**src/rtl/eeprom_pkg.sv**
```systemverilog
// Shared types and widths for the EEPROM arbiter and its round-robin picker.
package eeprom_pkg;

  localparam int EE_ADDR_W = 11;
  localparam int EE_DATA_W = 8;

  typedef enum logic [2:0] {
    BOOT,
    IDLE,
    WAIT,
    GAP,
    RESPOND
  } state_t;

endpackage

```
**src/rtl/eeprom_rr_pick.sv**
```systemverilog
// Combinational round-robin picker: searches upward from last_i+1 (mod NUM_REQ)
// and returns a one-hot grant for the first set request bit.
module eeprom_rr_pick
  import eeprom_pkg::*;
#(
  parameter  int NUM_REQ = 2,
  localparam int IDX_W   = $clog2(NUM_REQ)
) (
  input  logic [NUM_REQ-1:0] valid_i,
  input  logic [IDX_W-1:0]   last_i,
  output logic [NUM_REQ-1:0] grant_o,
  output logic               any_o
);

  logic [IDX_W:0] cand;
  logic           found;

  // Walk the candidates in priority order and keep only the first hit.
  always_comb begin
    // NOTE: every variable written here gets a default first, so no latch is inferred.
    grant_o = '0;
    found   = 1'b0;
    cand    = '0;
    for (int k = 1; k <= NUM_REQ; k++) begin
      cand = {1'b0, last_i} + (IDX_W+1)'(k);
      if (cand >= (IDX_W+1)'(NUM_REQ)) cand = cand - (IDX_W+1)'(NUM_REQ);
      if (!found && valid_i[cand[IDX_W-1:0]]) begin
        grant_o[cand[IDX_W-1:0]] = 1'b1;
        found                    = 1'b1;
      end
    end
  end

  assign any_o = |valid_i;

endmodule

```
**src/rtl/eeprom_arbiter.sv**
```systemverilog
// Shares one EEPROM byte-read engine between NUM_REQ requesters: boot hold-off,
// round-robin grant, one outstanding read, per-read timeout with bounded retries.
module eeprom_arbiter
  import eeprom_pkg::*;
#(
  parameter int NUM_REQ        = 2,
  parameter int BOOT_DELAY     = 1_600_000,
  parameter int TIMEOUT_CYCLES = 32_000,
  parameter int MAX_RETRY      = 2,
  parameter int GAP_CYCLES     = 160
) (
  input  logic                           CLK,
  input  logic                           reset,
  input  logic [NUM_REQ-1:0]             req_valid,
  input  logic [NUM_REQ*EE_ADDR_W-1:0]   req_addr,
  output logic [NUM_REQ-1:0]             req_ready,
  output logic [NUM_REQ-1:0]             rsp_valid,
  output logic [EE_DATA_W-1:0]           rsp_data,
  output logic                           rsp_timeout,
  output logic [EE_ADDR_W-1:0]           ee_addr,
  output logic                           ee_read,
  input  logic [EE_DATA_W-1:0]           ee_data,
  input  logic                           ee_data_ready,
  output logic                           busy
);

  localparam int IDX_W  = $clog2(NUM_REQ);
  localparam int BOOT_W = $clog2(BOOT_DELAY) + 1;
  localparam int TMO_W  = $clog2(TIMEOUT_CYCLES) + 1;
  localparam int GAP_W  = $clog2(GAP_CYCLES) + 1;
  localparam int RTRY_W = $clog2(MAX_RETRY) + 1;

  state_t                 state_q;
  logic [BOOT_W-1:0]      boot_cnt_q;
  logic [TMO_W-1:0]       timer_q;
  logic [GAP_W-1:0]       gap_cnt_q;
  logic [RTRY_W-1:0]      retry_q;
  logic [IDX_W-1:0]       last_q;
  logic [IDX_W-1:0]       win_q;
  logic [NUM_REQ-1:0]     req_ready_q;
  logic [NUM_REQ-1:0]     rsp_valid_q;
  logic [EE_DATA_W-1:0]   rsp_data_q;
  logic                   rsp_timeout_q;
  logic [EE_ADDR_W-1:0]   ee_addr_q;
  logic                   ee_read_q;
  logic                   busy_q;

  logic [NUM_REQ-1:0]     grant_d;
  logic                   any_d;
  logic [IDX_W-1:0]       win_d;
  logic [EE_ADDR_W-1:0]   win_addr_d;

  eeprom_rr_pick #(.NUM_REQ(NUM_REQ)) u_pick (
    .valid_i (req_valid),
    .last_i  (last_q),
    .grant_o (grant_d),
    .any_o   (any_d)
  );

  // Convert the one-hot grant into a winner index and select its address.
  always_comb begin
    win_d      = '0;
    win_addr_d = '0;
    for (int i = 0; i < NUM_REQ; i++) begin
      if (grant_d[i]) begin
        win_d      = IDX_W'(i);
        win_addr_d = req_addr[i*EE_ADDR_W +: EE_ADDR_W];
      end
    end
  end

  // Arbiter FSM with all outputs registered; pulses default low every cycle.
  always_ff @(posedge CLK or posedge reset) begin
    if (reset) begin
      state_q       <= BOOT;
      boot_cnt_q    <= '0;
      timer_q       <= '0;
      gap_cnt_q     <= '0;
      retry_q       <= '0;
      last_q        <= IDX_W'(NUM_REQ - 1);
      win_q         <= '0;
      req_ready_q   <= '0;
      rsp_valid_q   <= '0;
      rsp_data_q    <= '0;
      rsp_timeout_q <= 1'b0;
      ee_addr_q     <= '0;
      ee_read_q     <= 1'b0;
      busy_q        <= 1'b1;
    end else begin
      // NOTE: non-blocking defaults drop every pulse output; a later assignment in
      // the same cycle overrides the default, so each pulse lasts one cycle.
      req_ready_q   <= '0;
      rsp_valid_q   <= '0;
      rsp_data_q    <= '0;
      rsp_timeout_q <= 1'b0;
      ee_read_q     <= 1'b0;
      unique case (state_q)
        BOOT: begin
          if (boot_cnt_q == BOOT_W'(BOOT_DELAY - 1)) begin
            state_q <= IDLE;
            busy_q  <= 1'b0;
          end else begin
            boot_cnt_q <= boot_cnt_q + 1'b1;
          end
        end
        IDLE: begin
          if (any_d) begin
            win_q       <= win_d;
            ee_addr_q   <= win_addr_d;
            retry_q     <= '0;
            timer_q     <= '0;
            req_ready_q <= grant_d;
            ee_read_q   <= 1'b1;
            busy_q      <= 1'b1;
            state_q     <= WAIT;
          end
        end
        WAIT: begin
          // Data beats the timeout, even in the terminal cycle. The timer counts
          // cycles after the strobe, so the strobe cycle itself is not counted.
          if (ee_data_ready) begin
            rsp_valid_q[win_q] <= 1'b1;
            rsp_data_q         <= ee_data;
            state_q            <= RESPOND;
          end else if (!ee_read_q) begin
            if (timer_q == TMO_W'(TIMEOUT_CYCLES - 1)) begin
              if (retry_q < RTRY_W'(MAX_RETRY)) begin
                retry_q   <= retry_q + 1'b1;
                gap_cnt_q <= '0;
                state_q   <= GAP;
              end else begin
                rsp_valid_q[win_q] <= 1'b1;
                rsp_timeout_q      <= 1'b1;
                state_q            <= RESPOND;
              end
            end else begin
              timer_q <= timer_q + 1'b1;
            end
          end
        end
        GAP: begin
          if (gap_cnt_q == GAP_W'(GAP_CYCLES - 1)) begin
            ee_read_q <= 1'b1;
            timer_q   <= '0;
            state_q   <= WAIT;
          end else begin
            gap_cnt_q <= gap_cnt_q + 1'b1;
          end
        end
        RESPOND: begin
          last_q    <= win_q;
          ee_addr_q <= '0;
          busy_q    <= 1'b0;
          state_q   <= IDLE;
        end
        default: state_q <= BOOT;
      endcase
    end
  end

  assign req_ready   = req_ready_q;
  assign rsp_valid   = rsp_valid_q;
  assign rsp_data    = rsp_data_q;
  assign rsp_timeout = rsp_timeout_q;
  assign ee_addr     = ee_addr_q;
  assign ee_read     = ee_read_q;
  assign busy        = busy_q;

endmodule
```
**config.mk**
```make
export PLATFORM = ihp-sg13g2
export DESIGN_NAME = eeprom_arbiter
export DESIGN_NICKNAME = d
export VERILOG_FILES = /design/src/rtl/eeprom_pkg.sv /design/src/rtl/eeprom_rr_pick.sv /design/src/rtl/eeprom_arbiter.sv
export SDC_FILE = /design/constraint.sdc
export NUM_CORES = 1
export LEC_CHECK = 0
export ABC_AREA = 1
export BUFFER_PORTS_ARGS = -buffer_cell sg13g2_buf_4
export CORE_ASPECT_RATIO = 1.25
export CORE_MARGIN = 20
export CORE_UTILIZATION = 45
export DETAILED_ROUTE_END_ITERATION = 10
export GPL_ROUTABILITY_DRIVEN = 0
export GPL_TIMING_DRIVEN = 0
export PLACE_DENSITY = 0.76
export REMOVE_ABC_BUFFERS = 1
export SLEW_MARGIN = 25
export SYNTH_ARGS = -nofsm -noshare
export SYNTH_HDL_FRONTEND = slang
export SYNTH_SLANG_ARGS = --single-unit
```
**constraint.sdc**
```tcl
create_clock -name CLK -period 2.4 [get_ports CLK]
set_input_delay 0.36 -clock CLK [delete_from_list [all_inputs] [get_ports CLK]]
set_output_delay 0.36 -clock CLK [all_outputs]
set_load 0.005 [all_outputs]
```
**ihp-sg13g2_excerpts/config.mk**
```make
# Excerpt of ihp-sg13g2/config.mk
# The design's config.mk overrides what is set with ?=.
export DONT_USE_CELLS += \
sg13g2_lgcp_1 \
sg13g2_sighold \
sg13g2_slgcp_1 \
sg13g2_dfrbp_2
export MIN_ROUTING_LAYER    ?= Metal2
export MAX_ROUTING_LAYER    ?= Metal5
```
**ihp-sg13g2_excerpts/tech.lef**
```lef
# Excerpt of ihp-sg13g2/lef/sg13g2_tech.lef
LAYER Metal2
  TYPE ROUTING ;
  DIRECTION VERTICAL ;
  PITCH 0.48 ;
  WIDTH 0.20 ;
END Metal2
LAYER Metal3
  TYPE ROUTING ;
  DIRECTION HORIZONTAL ;
  PITCH 0.42 ;
  WIDTH 0.20 ;
END Metal3
LAYER Metal4
  TYPE ROUTING ;
  DIRECTION VERTICAL ;
  PITCH 0.48 ;
  WIDTH 0.20 ;
END Metal4
LAYER Metal5
  TYPE ROUTING ;
  DIRECTION HORIZONTAL ;
  PITCH 0.42 ;
  WIDTH 0.20 ;
END Metal5
# Excerpt of ihp-sg13g2/lef/sg13g2_stdcell.lef
SITE CoreSite
  CLASS CORE ;
  SIZE 0.48 BY 3.78 ;
END CoreSite
```
**ihp-sg13g2_excerpts/setRC.tcl**
```tcl
# Excerpt of ihp-sg13g2/setRC.tcl
# Resistance in kohm and capacitance in pF, per um of wire. Final timing uses extracted values instead.
set_layer_rc -layer Metal2 -resistance 2.53519E-03 -capacitance 1.69121E-04
set_layer_rc -layer Metal3 -resistance 1.54329E-03 -capacitance 1.82832E-04
set_layer_rc -layer Metal4 -resistance 6.31424E-04 -capacitance 1.66454E-04
set_layer_rc -layer Metal5 -resistance 6.84051E-04 -capacitance 8.57431E-05
set_wire_rc -signal -resistance 2.07259E-03 -capacitance 1.73072E-04
set_wire_rc -clock -resistance 2.48603E-03 -capacitance 1.44812E-04
```
**ihp-sg13g2_excerpts/cells.lib**
```liberty
/* Excerpt of the cell library that the flow read, with its values unchanged. Cells: for some kinds
   of gate, the type with the most instances after synthesis of the first run. It also covers part
   of the worst setup path after layout of the first run. Some of that path's arcs have their delay
   table, with only the index points near the path's slews and loads. The other tables are samples,
   cut to their first index points. Everything else is left out. */
/* ihp-sg13g2/lib/sg13g2_stdcell_typ_1p20V_25C.lib */
library (sg13g2_stdcell_typ_1p20V_25C) {
  delay_model : table_lookup;
  capacitive_load_unit (1,pf);
  leakage_power_unit : "1pW";
  time_unit : "1ns";
  voltage_unit : "1V";
  input_threshold_pct_fall : 50;
  input_threshold_pct_rise : 50;
  nom_temperature : 25;
  nom_voltage : 1.2;
  output_threshold_pct_fall : 50;
  output_threshold_pct_rise : 50;
  slew_lower_threshold_pct_fall : 20;
  slew_lower_threshold_pct_rise : 20;
  slew_upper_threshold_pct_fall : 80;
  slew_upper_threshold_pct_rise : 80;
  operating_conditions (sg13g2_stdcell_typ_1p20V_25C) {
    process : 1;
    temperature : 25;
    voltage : 1.2;
  }
  lu_table_template (TIMING_DELAY_7x7ds1) {
    variable_1 : input_net_transition;
    variable_2 : total_output_net_capacitance;
  }
  power_lut_template (passive_POWER_7x1ds1) {
    variable_1 : input_transition_time;
  }
  cell (sg13g2_buf_1) {
    area : 7.2576;
    pin (X) {
      direction : "output";
      function : "A";
      max_capacitance : 0.3;
      timing () {
        related_pin : "A";
        timing_sense : positive_unate;
        timing_type : combinational;
        cell_fall (TIMING_DELAY_7x7ds1) {
          index_1 ("0.0186, 0.0966");
          index_2 ("0.0234, 0.039, 0.0648");
          values ( \
            "0.107891, 0.142774, 0.200168", \
            "0.142136, 0.177085, 0.234525" \
          );
        }
      }
    }
    pin (A) {
      direction : "input";
      capacitance : 0.00226339;
      rise_capacitance : 0.00229273;
      fall_capacitance : 0.00223405;
    }
  }
  cell (sg13g2_dfrbpq_1) {
    area : 48.9888;
    cell_leakage_power : 510.516;
    pin (Q) {
      direction : "output";
      function : "IQ";
      max_capacitance : 0.3;
    }
    pin (CLK) {
      direction : "input";
      capacitance : 0.00276968;
      rise_capacitance : 0.00296935;
      fall_capacitance : 0.00253673;
      internal_power () {
        rise_power (passive_POWER_7x1ds1) {
          index_1 ("0.0186, 0.0966");
          values ( \
            "0.0110468, 0.0106605" \
          );
        }
      }
    }
    pin (D) {
      direction : "input";
      capacitance : 0.00141962;
      rise_capacitance : 0.00140953;
      fall_capacitance : 0.00142972;
    }
    pin (RESET_B) {
      direction : "input";
      capacitance : 0.00508666;
      rise_capacitance : 0.00509659;
      fall_capacitance : 0.00507838;
    }
    ff (IQ,IQN) {
      clear : "RESET_B'";
      clocked_on : "CLK";
      next_state : "D";
    }
  }
  cell (sg13g2_inv_1) {
    area : 5.4432;
    cell_leakage_power : 63.0032;
    pin (Y) {
      direction : "output";
      function : "!(A)";
      max_capacitance : 0.3;
      timing () {
        related_pin : "A";
        timing_sense : negative_unate;
        timing_type : combinational;
        cell_fall (TIMING_DELAY_7x7ds1) {
          index_1 ("0.0186, 0.0966, 0.174, 0.3294, 0.6408");
          index_2 ("0.001, 0.0234");
          values ( \
            "0.0198838, 0.0721482", \
            "0.0396842, 0.11785", \
            "0.0504068, 0.151895", \
            "0.0639681, 0.20284", \
            "0.0825663, 0.278092" \
          );
        }
      }
    }
    pin (A) {
      direction : "input";
      capacitance : 0.00286745;
      rise_capacitance : 0.0029192;
      fall_capacitance : 0.00281571;
    }
  }
  cell (sg13g2_nand2_1) {
    area : 7.2576;
    cell_leakage_power : 81.2456;
    pin (Y) {
      direction : "output";
      function : "!(A*B)";
      max_capacitance : 0.3;
      timing () {
        related_pin : "B";
        timing_sense : negative_unate;
        timing_type : combinational;
        cell_rise (TIMING_DELAY_7x7ds1) {
          index_1 ("0.0186, 0.0966, 0.174, 0.3294");
          index_2 ("0.001, 0.0234, 0.039");
          values ( \
            "0.0264791, 0.090237, 0.133536", \
            "0.0522366, 0.133473, 0.178013", \
            "0.0659379, 0.1681, 0.217453", \
            "0.0840519, 0.222351, 0.284003" \
          );
        }
      }
    }
    pin (A) {
      direction : "input";
      capacitance : 0.00288593;
      rise_capacitance : 0.00292764;
      fall_capacitance : 0.00284422;
    }
    pin (B) {
      direction : "input";
      capacitance : 0.00297812;
      rise_capacitance : 0.00309603;
      fall_capacitance : 0.0028602;
    }
  }
  cell (sg13g2_nor2_1) {
    area : 7.2576;
    pin (Y) {
      direction : "output";
      function : "!(A+B)";
      max_capacitance : 0.3;
      timing () {
        related_pin : "A";
        timing_sense : negative_unate;
        timing_type : combinational;
        cell_fall (TIMING_DELAY_7x7ds1) {
          index_1 ("0.0186, 0.0966");
          index_2 ("0.001, 0.0234, 0.039");
          values ( \
            "0.025147, 0.0766595, 0.111257", \
            "0.0514367, 0.123247, 0.160424" \
          );
        }
      }
    }
    pin (A) {
      direction : "input";
      capacitance : 0.00304068;
      rise_capacitance : 0.00301218;
      fall_capacitance : 0.00306918;
    }
    pin (B) {
      direction : "input";
      capacitance : 0.00291906;
      rise_capacitance : 0.00299277;
      fall_capacitance : 0.00284534;
    }
  }
  cell (sg13g2_o21ai_1) {
    area : 9.072;
    cell_leakage_power : 126.64;
    pin (Y) {
      direction : "output";
      function : "!((A1+A2)*B1)";
      max_capacitance : 0.3;
    }
    pin (A1) {
      direction : "input";
      capacitance : 0.00337155;
      rise_capacitance : 0.00346418;
      fall_capacitance : 0.00327892;
    }
    pin (A2) {
      direction : "input";
      capacitance : 0.0033406;
      rise_capacitance : 0.00352754;
      fall_capacitance : 0.00315366;
    }
    pin (B1) {
      direction : "input";
      capacitance : 0.00320963;
      rise_capacitance : 0.00329962;
      fall_capacitance : 0.00311964;
    }
  }
}
```
# == Use of the excerpt's cells after synthesis of the first run ==
# synth_cells_by_type
cell_type,count,area_um2
dfrbpq_1,80,3919.1
nand2_1,62,450.0
inv_1,48,261.3
o21ai_1,42,381.0
nor2_1,31,225.0
buf_1,4,29.0
types not in the excerpt (23),139,1474.7
total,406,6740.0

# == Cell delays on the worst setup path of the routed design of the first run ==
# Loads are pin plus wire capacitance. Wire resistance can move a delay away from a plain table lookup.
# layout_path_start
kind,register to register
launch_clk_at_ns,0.3259
# layout_path_arcs
cell_type,arc,edge_in_out,wire_delay_in_ns,input_slew_ns,fanout,load_pF,cell_delay_ns
dfrbpq_1,CLK -> Q,rise -> rise,0.0000,0.0318,5,0.0220,0.2237
inv_1,A -> Y,rise -> fall,0.0003,0.0963,2,0.0074,0.0617
nor2_1,B -> Y,fall -> rise,0.0000,0.0420,1,0.0034,0.0569
inv_1,A -> Y,rise -> fall,0.0000,0.0508,2,0.0113,0.0571
nor2_1,B -> Y,fall -> rise,0.0001,0.0459,4,0.0205,0.1624
buf_1,A -> X,rise -> rise,0.0003,0.1835,8,0.0462,0.2358
inv_2,A -> Y,rise -> fall,0.0003,0.1934,3,0.0146,0.0778
buf_1,A -> X,fall -> fall,0.0000,0.0557,8,0.0408,0.1628
a21oi_1,B1 -> Y,fall -> rise,0.0007,0.1312,1,0.0053,0.1074
nor2_1,A -> Y,rise -> fall,0.0001,0.0854,1,0.0037,0.0561
nand2_1,B -> Y,fall -> rise,0.0000,0.0380,4,0.0178,0.0838
buf_1,A -> X,rise -> rise,0.0003,0.0852,8,0.0440,0.2017
inv_1,A -> Y,rise -> fall,0.0004,0.1842,2,0.0062,0.0755
buf_1,A -> X,fall -> fall,0.0000,0.0525,8,0.0341,0.1465
nand2_1,B -> Y,fall -> rise,0.0003,0.1109,2,0.0092,0.0859
nor2b_1,B_N -> Y,rise -> rise,0.0001,0.0643,1,0.0031,0.1041
# layout_path_end
arrival_ns,2.2280
t_required_ns,2.6053
path_slack_ns,0.3773

==> results of run 1 <==
how the worst max path moves through the flow:
stage	end	slack, ns	depth (start not counted)
2_1_floorplan	boot_cnt_q[0]$_DFFE_PP0P_	0.44	1
3_3_place_gp	timer_q[13]$_DFFE_PP0P_	-0.1	2
3_5_place_dp	timer_q[14]$_DFFE_PP0P_	0.39	15
4_1_cts	timer_q[14]$_DFFE_PP0P_	0.37	15
5_1_grt	timer_q[14]$_DFFE_PP0P_	0.15	15
6_report	timer_q[14]$_DFFE_PP0P_	0.38	15
per-layer routing:
layer	GRT usage [%]	vias to the layer above	wire length, microns
Metal5	0	-	3
Metal2	18.3	1334	7250
Metal4	0	2	266
Metal3	9.10	47	4520
Metal1	-	1579	-
registers in the layout, indices dropped and copies added, names as in the netlist:
name and flops:
win_q 1, state_q 3, rsp_valid 2, busy 1, rsp_timeout 1, timer_q 16
last_q 1, ee_addr 11, ee_read 1, rsp_data 8, boot_cnt_q 22, req_ready 2
gap_cnt_q 9, retry_q 2
critical path, stage by stage (launching register included):
cell	delay, ns
dfrbpq_1	0.22
inv_1	0.06
nor2_1	0.06
inv_1	0.06
nor2_1	0.16
buf_1	0.24
inv_2	0.08
buf_1	0.16
a21oi_1	0.11
nor2_1	0.06
nand2_1	0.08
buf_1	0.20
inv_1	0.08
buf_1	0.15
nand2_1	0.09
nor2b_1	0.10
layout make-up:
class	instances	area [sq um]
Inverter	50	279
Sequential cell	80	3920
Timing Repair Buffer	85	1050
Clock buffer	17	392
Fill cell	761	6300
Multi-Input combinational cell	268	2470
cells in the mapped netlist, types with 8 or more instances:
library cell / n
a21oi_1: 25
a22oi_1: 12
dfrbpq_1: 80
inv_1: 48
nand2_1: 62
nand2b_1: 8
nand3_1: 14
nor2_1: 31
nor2b_1: 18
nor3_1: 9
o21ai_1: 42
xnor2_1: 18
power by group:
group / switching, mW / internal (mW)
sequential: 0.113 / 2.21
clock: 0.330 / 0.501
combinational: 0.508 / 0.375
metrics by stage:
stage	utilization (%)	setup WS [ns]	power, mW	cells
detailed placement	53.6	0.388	3.22	483
global route	56.3	0.152	4.24	500
finish	56.3	0.377	4.03	500
floorplan	-	0.444	2.83	398
global placement	52.3	-0.0974	3.15	458
CTS	56.3	0.370	4.06	500
cell families (layout without fill, tap and decap cells):
| kind of cell | after synthesis | count (layout) | synth area share (%) |
|---|---|---|---|
| xor+xnor | 22 | 22 | 4.74 |
| compound gates | 80 | 80 | 11.1 |
| flops | 80 | 80 | 58.1 |
| buf+inv | 58 | 152 | 5.20 |
| simple gates | 166 | 166 | 20.8 |
==> run metrics, run 1 <==
Worst Tran Pin Value=0.445 ns; Die Ht=177 microns; Tapcells=0; Final min period=2.02 ns; Leak=446 nW; initial core utilization=46.8%; antenna violations before repair=0; min-delay src=ee_data[0]; Crit. End Element=flip-flop; Syn Inst Count=406; critical path startpoint=state_q[1]$_DFFE_PP0P_; PwrDens=497 mW/mm^2; YS warnings=1; vias in the first global route=3023; worst path required time=2.61 ns; I/O pin count=61; max cap viols=0; R2R Setup Slk=0.38 ns; Worst Hold Class=in -> reg; Reg-to-Reg End=timer_q[14]$_DFFE_PP0P_; synth unique cells=29; Final Hold Vio Count=0; Core ar.=0.0144 sq mm; Area after DPL=0.00772 sq mm; Worst Hold Path Cells=2; n_diodes=0; Clock Skews=0.00374 ns; final instance area=0.00811 sq mm; hold_buf cts=0; Yosys top cell by area=dfrbpq_1; Routed wire per std cell=24.1 microns; Max-slew headroom=82.2%; Die X=149 microns; detailed placement HPWL=9.47 mm; ranking of synthesized cells by area=dfrbpq_1, nand2_1, o21ai_1; clk sinks=80; Final ANT Viol Nets=0; proportion of synthesized chip area in sequential cells=58.1%; GRT overflow=0; r2r worst-path depth=15; Post-CTS Setup Bufs=0; H-tree Lvls=4; violated checks=fanout limit; Die ar.=0.0264 sq mm; DRT Pass-1 Iters=4; clock buffer count from CTS=17; most frequent cells in the layout=dfrbpq_1, nand2_1, buf_4; # setup viols final=0; PortBufs=60; fmax=494 MHz; #FFs+latches synth=80; Final TNS setup=0 ns; clk root buf=buf_4; clk slew on worst S/H paths=0.03 ns; area delta synth->final=20.4%; DR iter-0 viols=108; reg2reg start=state_q[1]$_DFFE_PP0P_; largest net degree at the start of global routing=17; Peak VDD IR=0.00599 V; Synth top area share=58.1%; mapped cell area=0.00674 sq mm; Final Max Slew Viols=0; Final Net Count=537; gr usage total=6.60%; worst skew pair latency=0.33 ns; DRT Wirelength=12.0 mm; Vias/cell=5.92; Worst EP arrival=2.23 ns; global-route wire length before repair=19.5 mm; PostCTS Resize Cnt=0; CTS tree=done; syn_area_per_cell=16.6 sq um; row count=35; most common cell after layout, fill and taps aside=dfrbpq_1; Top FF cell, synth=dfrbpq_1; status=finished, violations left; CTS Buffer Depth=2; Tcrit/Tclk final=84.3%; startpoint type of the worst setup path=flip-flop; critical path type=reg -> reg; share of cells above drive strength 1=18.2%; RSZ-0062 raised after global routing=false; DR vias=2962; hold slack=0.178 ns; DRC viols=0; Hold EP=rsp_data[0]$_DFF_PP0_; crit-path max FO=8; pins over their fanout limit=1
(Power assumes the default switching activity.)
==> inputs of run 2 (changes only) <==
- PLACE_DENSITY: 0.76 -> 0.79
- clock period: 2.4 -> 1.82 ns (I/O delays scaled with it)
==> run 2 against run 1 <==
  * Sequential cell count is the same
  * The flow still finishes with violations (fanout limit)
  * Highest routed layer is now Metal4
  * Combinational power grew 42%
  * Utilization grew 0.58 points
  * First-iteration DRC count grew 90%
  * Clock power grew 32%
  * Largest power group unchanged
  * Power grew 34%
  * Global-route usage is essentially flat
  * Critical path depth is the same
  * Non-clock buffer count grew 8
==> run metrics, run 2 (synthesis results as in run 1) <==
Tcrit/Tclk final=91.1%; flip-flop count of the largest register after layout=22; DRT Wirelength=12.5 mm; Max Used Layer=Metal4; Worst Hold Class=in -> reg; antenna violations before repair=0; gr usage total=6.63%; PortBufs=60; WL Metal4=402 microns; Final Max Slew Viols=0; DR iter-0 viols=205; r2r worst-path depth=15; Final min period=1.66 ns; Switching Fraction=23.9%; worst skew pair latency=0.33 ns; internal power=4.11 mW; max cap viols=0; register name with the most flops=boot_cnt_q; CTS tree=done; reg2reg start=timer_q[1]$_DFFE_PP0P_; Psw=1.30 mW; combinational group share of total power=23.0%; most common cell after layout, fill and taps aside=dfrbpq_1; critical path type=reg -> reg; Metal3 Wirelength=4.59 mm; DRC viols=0; Tapcells=0; Worst EP arrival=1.87 ns; detailed placement HPWL=9.66 mm; hold slack=0.0904 ns; H-tree Lvls=4; crit-path max FO=8; area taken by multi-input logic gates=0.00247 sq mm; initial core utilization=46.8%; most frequent cells in the layout=dfrbpq_1, buf_4, nand2_1; area delta synth->final=21.6%; Final Net Count=545; global-route wire length before repair=19.6 mm; Vias/cell=6.00; WL Metal2=7.50 mm; Crit. End Element=flip-flop; share of cells above drive strength 1=19.3%; Die ar.=0.0264 sq mm; Max-slew headroom=87.8%; n_diodes=0; status=finished, violations left; Final TNS setup=0 ns; vias in the first global route=2976; largest net degree at the start of global routing=17; violated checks=fanout limit; clk root buf=buf_4; Final Hold Vio Count=0; fmax=603 MHz; pins over their fanout limit=1; Reg-to-Reg End=timer_q[14]$_DFFE_PP0P_; GRT overflow=0; total power=5.41 mW; Worst Tran Pin Value=0.307 ns; I/O pin count=61; Core ar.=0.0144 sq mm; Final ANT Viol Nets=0; R2R Setup Slk=0.16 ns; sequential share of power=56.6%; startpoint type of the worst setup path=flip-flop; DR vias=3047; clk sinks=80; Clk pwr share=20.3%; clock buffer count from CTS=17; Layout fillers=759; min-delay src=ee_data[1]; Worst Hold Path Cells=2; Routed wire per std cell=24.6 microns; Hold EP=rsp_data[1]$_DFF_PP0_; Die X=149 microns; # setup viols final=0; DRT Pass-1 Iters=4; row count=35; Clock Skews=0.00672 ns; CTS Buffer Depth=2; Peak VDD IR=0.0121 V; clk slew on worst S/H paths=0.03 ns; worst path required time=2.03 ns; PwrDens=660 mW/mm^2; Die Ht=177 microns; Leak=444 nW; sequential cell area=0.00392 sq mm
-- run 2: final cells by class --
class	instances	share of cell area, %
Clock buffer	17	4.78
Inverter	50	3.41
Multi-Input combinational cell	268	30.2
Sequential cell	80	47.8
Timing Repair Buffer	93	13.8
-- run 2: worst max-delay path by stage --
stage	startpoint	end	slack, ns	cells past startpoint
floorplan	reset	boot_cnt_q[0]$_DFFE_PP0P_	-0.05	1
global placement	reset	timer_q[13]$_DFFE_PP0P_	-0.58	2
detailed placement	state_q[1]$_DFFE_PP0P_	timer_q[14]$_DFFE_PP0P_	-0.19	15
CTS	state_q[1]$_DFFE_PP0P_	timer_q[14]$_DFFE_PP0P_	0.01	15
global route	timer_q[1]$_DFFE_PP0P_	timer_q[11]$_DFFE_PP0P_	-0.02	16
finish	timer_q[1]$_DFFE_PP0P_	timer_q[14]$_DFFE_PP0P_	0.16	15
-- run 2: metrics by stage --
| stage | instance area (sq um) | worst slack, ns | std cells | util, % |
|---|---|---|---|---|
| after floorplan | 6670 | -0.0488 | 398 | - |
| after global placement | 7540 | -0.582 | 458 | 52.3 |
| after detailed placement | 7710 | -0.188 | 482 | 53.5 |
| after CTS | 8140 | 0.0109 | 503 | 56.5 |
| after global routing | 8200 | -0.0219 | 508 | 56.9 |
| final | 8200 | 0.162 | 508 | 56.9 |
-- run 2: per-layer routing --
| layer | vias up | GRT usage, % |
|---|---|---|
| Metal1 | 1597 | - |
| Metal2 | 1379 | 18.7 |
| Metal3 | 71 | 8.81 |
| Metal4 | 0 | 0.139 |
| Metal5 | - | 0 |
-- run 2: worst max-delay path, cell delays in order (launching register included) --
cell,delay [ns]
dfrbpq_1,0.22
nand3_1,0.16
nor2_2,0.09
nand2_2,0.08
nor2_2,0.09
nand2_2,0.08
nor2b_2,0.09
nand2_2,0.06
nand2_2,0.04
nand2_1,0.05
nand2_1,0.09
buf_4,0.14
inv_1,0.04
buf_2,0.12
nand2_1,0.07
nor2b_1,0.10
-- run 2: what timing repair did --
item                                    in CTS  in global routing
hold buffers                                 0                  0
pin swaps                                    1                  2
setup buffers                                4                  5
gates cloned                                 0                  0
resized for setup                            3                  5
endpoints found under the setup margin      16                 15
-- run 2: power groups by stage --
stage	registers, mW	clock network [mW]	logic, mW
after floorplan	3.05	0	0.684
after global placement	3.08	0	1.07
after detailed placement	3.09	0	1.18
after CTS	3.06	1.12	1.22
after global routing	3.09	1.19	1.38
final	3.06	1.10	1.25
==> inputs of run 3 (changes only) <==
- BUFFER_PORTS_ARGS: -buffer_cell sg13g2_buf_4 -> default
- CORE_UTILIZATION: 45 -> 55
- DONT_BUFFER_PORTS: default -> 1
- GPL_TIMING_DRIVEN: 0 -> default
- PLACE_DENSITY: 0.79 -> 0.86
==> run 3 against run 2 <==
  * The flow still finishes with violations (fanout limit)
  * Critical path type unchanged
  * Highest routed layer unchanged
  * Largest cell class unchanged
  * Largest power group unchanged
  * Sequential cell count unchanged
  * Via count down 8.6%
  * Global-route usage rose by 0.058 points
==> run metrics, run 3 (synthesis results as in run 1) <==
flip-flop count of the largest register after layout=22; worst path required time=2.03 ns; Final Max Slew Viols=0; critical path startpoint=timer_q[0]$_DFFE_PP0P_; DRT Pass-1 Iters=4; clk root buf=buf_4; Final min period=1.62 ns; share of cells above drive strength 1=8.58%; largest net degree at the start of global routing=17; Worst Tran Pin Value=0.314 ns; CTS Buffer Depth=2; DR iter-0 viols=154; most frequent cells in the layout=dfrbpq_1, nand2_1, inv_1; worst skew pair latency=0.33 ns; Final Net Count=480; row count=32; Die X=139 microns; Routed wire per std cell=24.9 microns; n_diodes=0; DRT Wirelength=11.0 mm; Peak VDD IR=0.00899 V; critical path type=reg -> reg; WL Metal4=389 microns; Clock Skews=0.00501 ns; routing usage on Metal2=19.4%; Final Hold Vio Count=0; startpoint type of the worst setup path=flip-flop; Tapcells=0; Final TNS setup=0 ns; crit-path max FO=8; most common cell after layout, fill and taps aside=dfrbpq_1; status=finished, violations left; Leak=333 nW; Die ar.=0.0228 sq mm; clk sinks=80; violated checks=fanout limit; DRC viols=0; pins over their fanout limit=1; Worst Hold Class=in -> reg; Crit. End Element=flip-flop; WL Metal2=6.67 mm; reg2reg start=timer_q[0]$_DFFE_PP0P_; peak-usage layer in the global routing report=Metal2; area delta synth->final=8.53%; vias in the first global route=2684; I/O pin count=61; PortBufs=0; antenna violations before repair=0; min-delay src=ee_data_ready; detailed placement HPWL=8.49 mm; Final ANT Viol Nets=0; Max-slew headroom=87.5%; PwrDens=699 mW/mm^2; Die Ht=164 microns; Core ar.=0.0119 sq mm; Metal3 Wirelength=3.96 mm; register name with the most flops=boot_cnt_q; max cap viols=0; GRT overflow=0; Tcrit/Tclk final=89.3%; CTS tree=done; Worst EP arrival=1.83 ns; fmax=616 MHz; gr usage total=6.69%; clock buffer count from CTS=17; global-route wire length before repair=17.0 mm; Metal4 Use GR=0.0628%; H-tree Lvls=4; initial core utilization=56.6%; DR vias=2784; clk slew on worst S/H paths=0.03 ns; # setup viols final=0; Vias/cell=6.28; hold slack=0.0243 ns; global routing Metal3 resource utilization=8.79%; RSZ-0062 raised after global routing=false
-- run 3: critical path, stage by stage, from the launching register on --
cell	delay (ns)
dfrbpq_1	0.22
nand3_1	0.16
nor2_2	0.09
nand2_2	0.07
nor2_2	0.08
nand2_2	0.08
nor2b_2	0.11
nand2_2	0.07
nand2_2	0.05
nand2_1	0.08
nand2_2	0.09
inv_1	0.09
buf_2	0.14
nand2_1	0.06
nor2b_1	0.09
-- run 3: power by group --
part | internal [mW] | switching [mW] | total [mW]
clock | 0.661 | 0.415 | 1.08
combinational | 0.334 | 0.620 | 0.954
sequential | 2.91 | 0.174 | 3.08
-- run 3: per-stage QoR --
stage          instances  instance area (sq um)  util (%)  total power, mW  worst slack, ns
6_report             443                   7320      61.5             5.11            0.196
5_1_grt              443                   7320      61.5             5.33           0.0318
4_1_cts              437                   7230      60.8             5.11            0.169
3_5_place_dp         420                   6840      57.5             4.04            0.175
3_3_place_gp         420                   6840      57.5             3.97            0.288
2_1_floorplan        398                   6670         -             3.74          -0.0488
-- run 3: layer usage --
| layer | share of wire [%] | up-vias |
|---|---|---|
| Metal1 | - | 1458 |
| Metal2 | 61 | 1248 |
| Metal3 | 36 | 78 |
| Metal4 | 3.5 | 0 |
| Metal5 | 0 | - |
-- run 3: path summary, 6_finish.rpt --
check                                                 end  slack, ns  cells past startpoint
min in group asynchronous           rsp_data[4]$_DFF_PP0_       0.20                      1
worst max register to register    timer_q[12]$_DFFE_PP0P_       0.20                     14
worst min-delay path                rsp_timeout$_DFF_PP0_       0.02                      1
max in group asynchronous          ee_addr[7]$_DFFE_PP0P_       1.05                      3
worst min register to register  boot_cnt_q[7]$_DFFE_PP0P_       0.28                      1
worst max-delay path              timer_q[12]$_DFFE_PP0P_       0.20                     14
-- run 3: area by class of cell --
type | instances | area [sq um]
repair buffers | 28 | 250
inverters | 50 | 279
fillers | 560 | 4590
clock buffers | 17 | 392
flip-flops and latches | 80 | 3920
multi-input cells | 268 | 2470
-- run 3: timing repair --
item                                    in CTS  in global routing
hold endpoints to repair                     0                  4
hold buffers                                 0                  4
resized for setup                            0                  1
setup buffers                                0                  2
endpoints found under the setup margin       0                  3
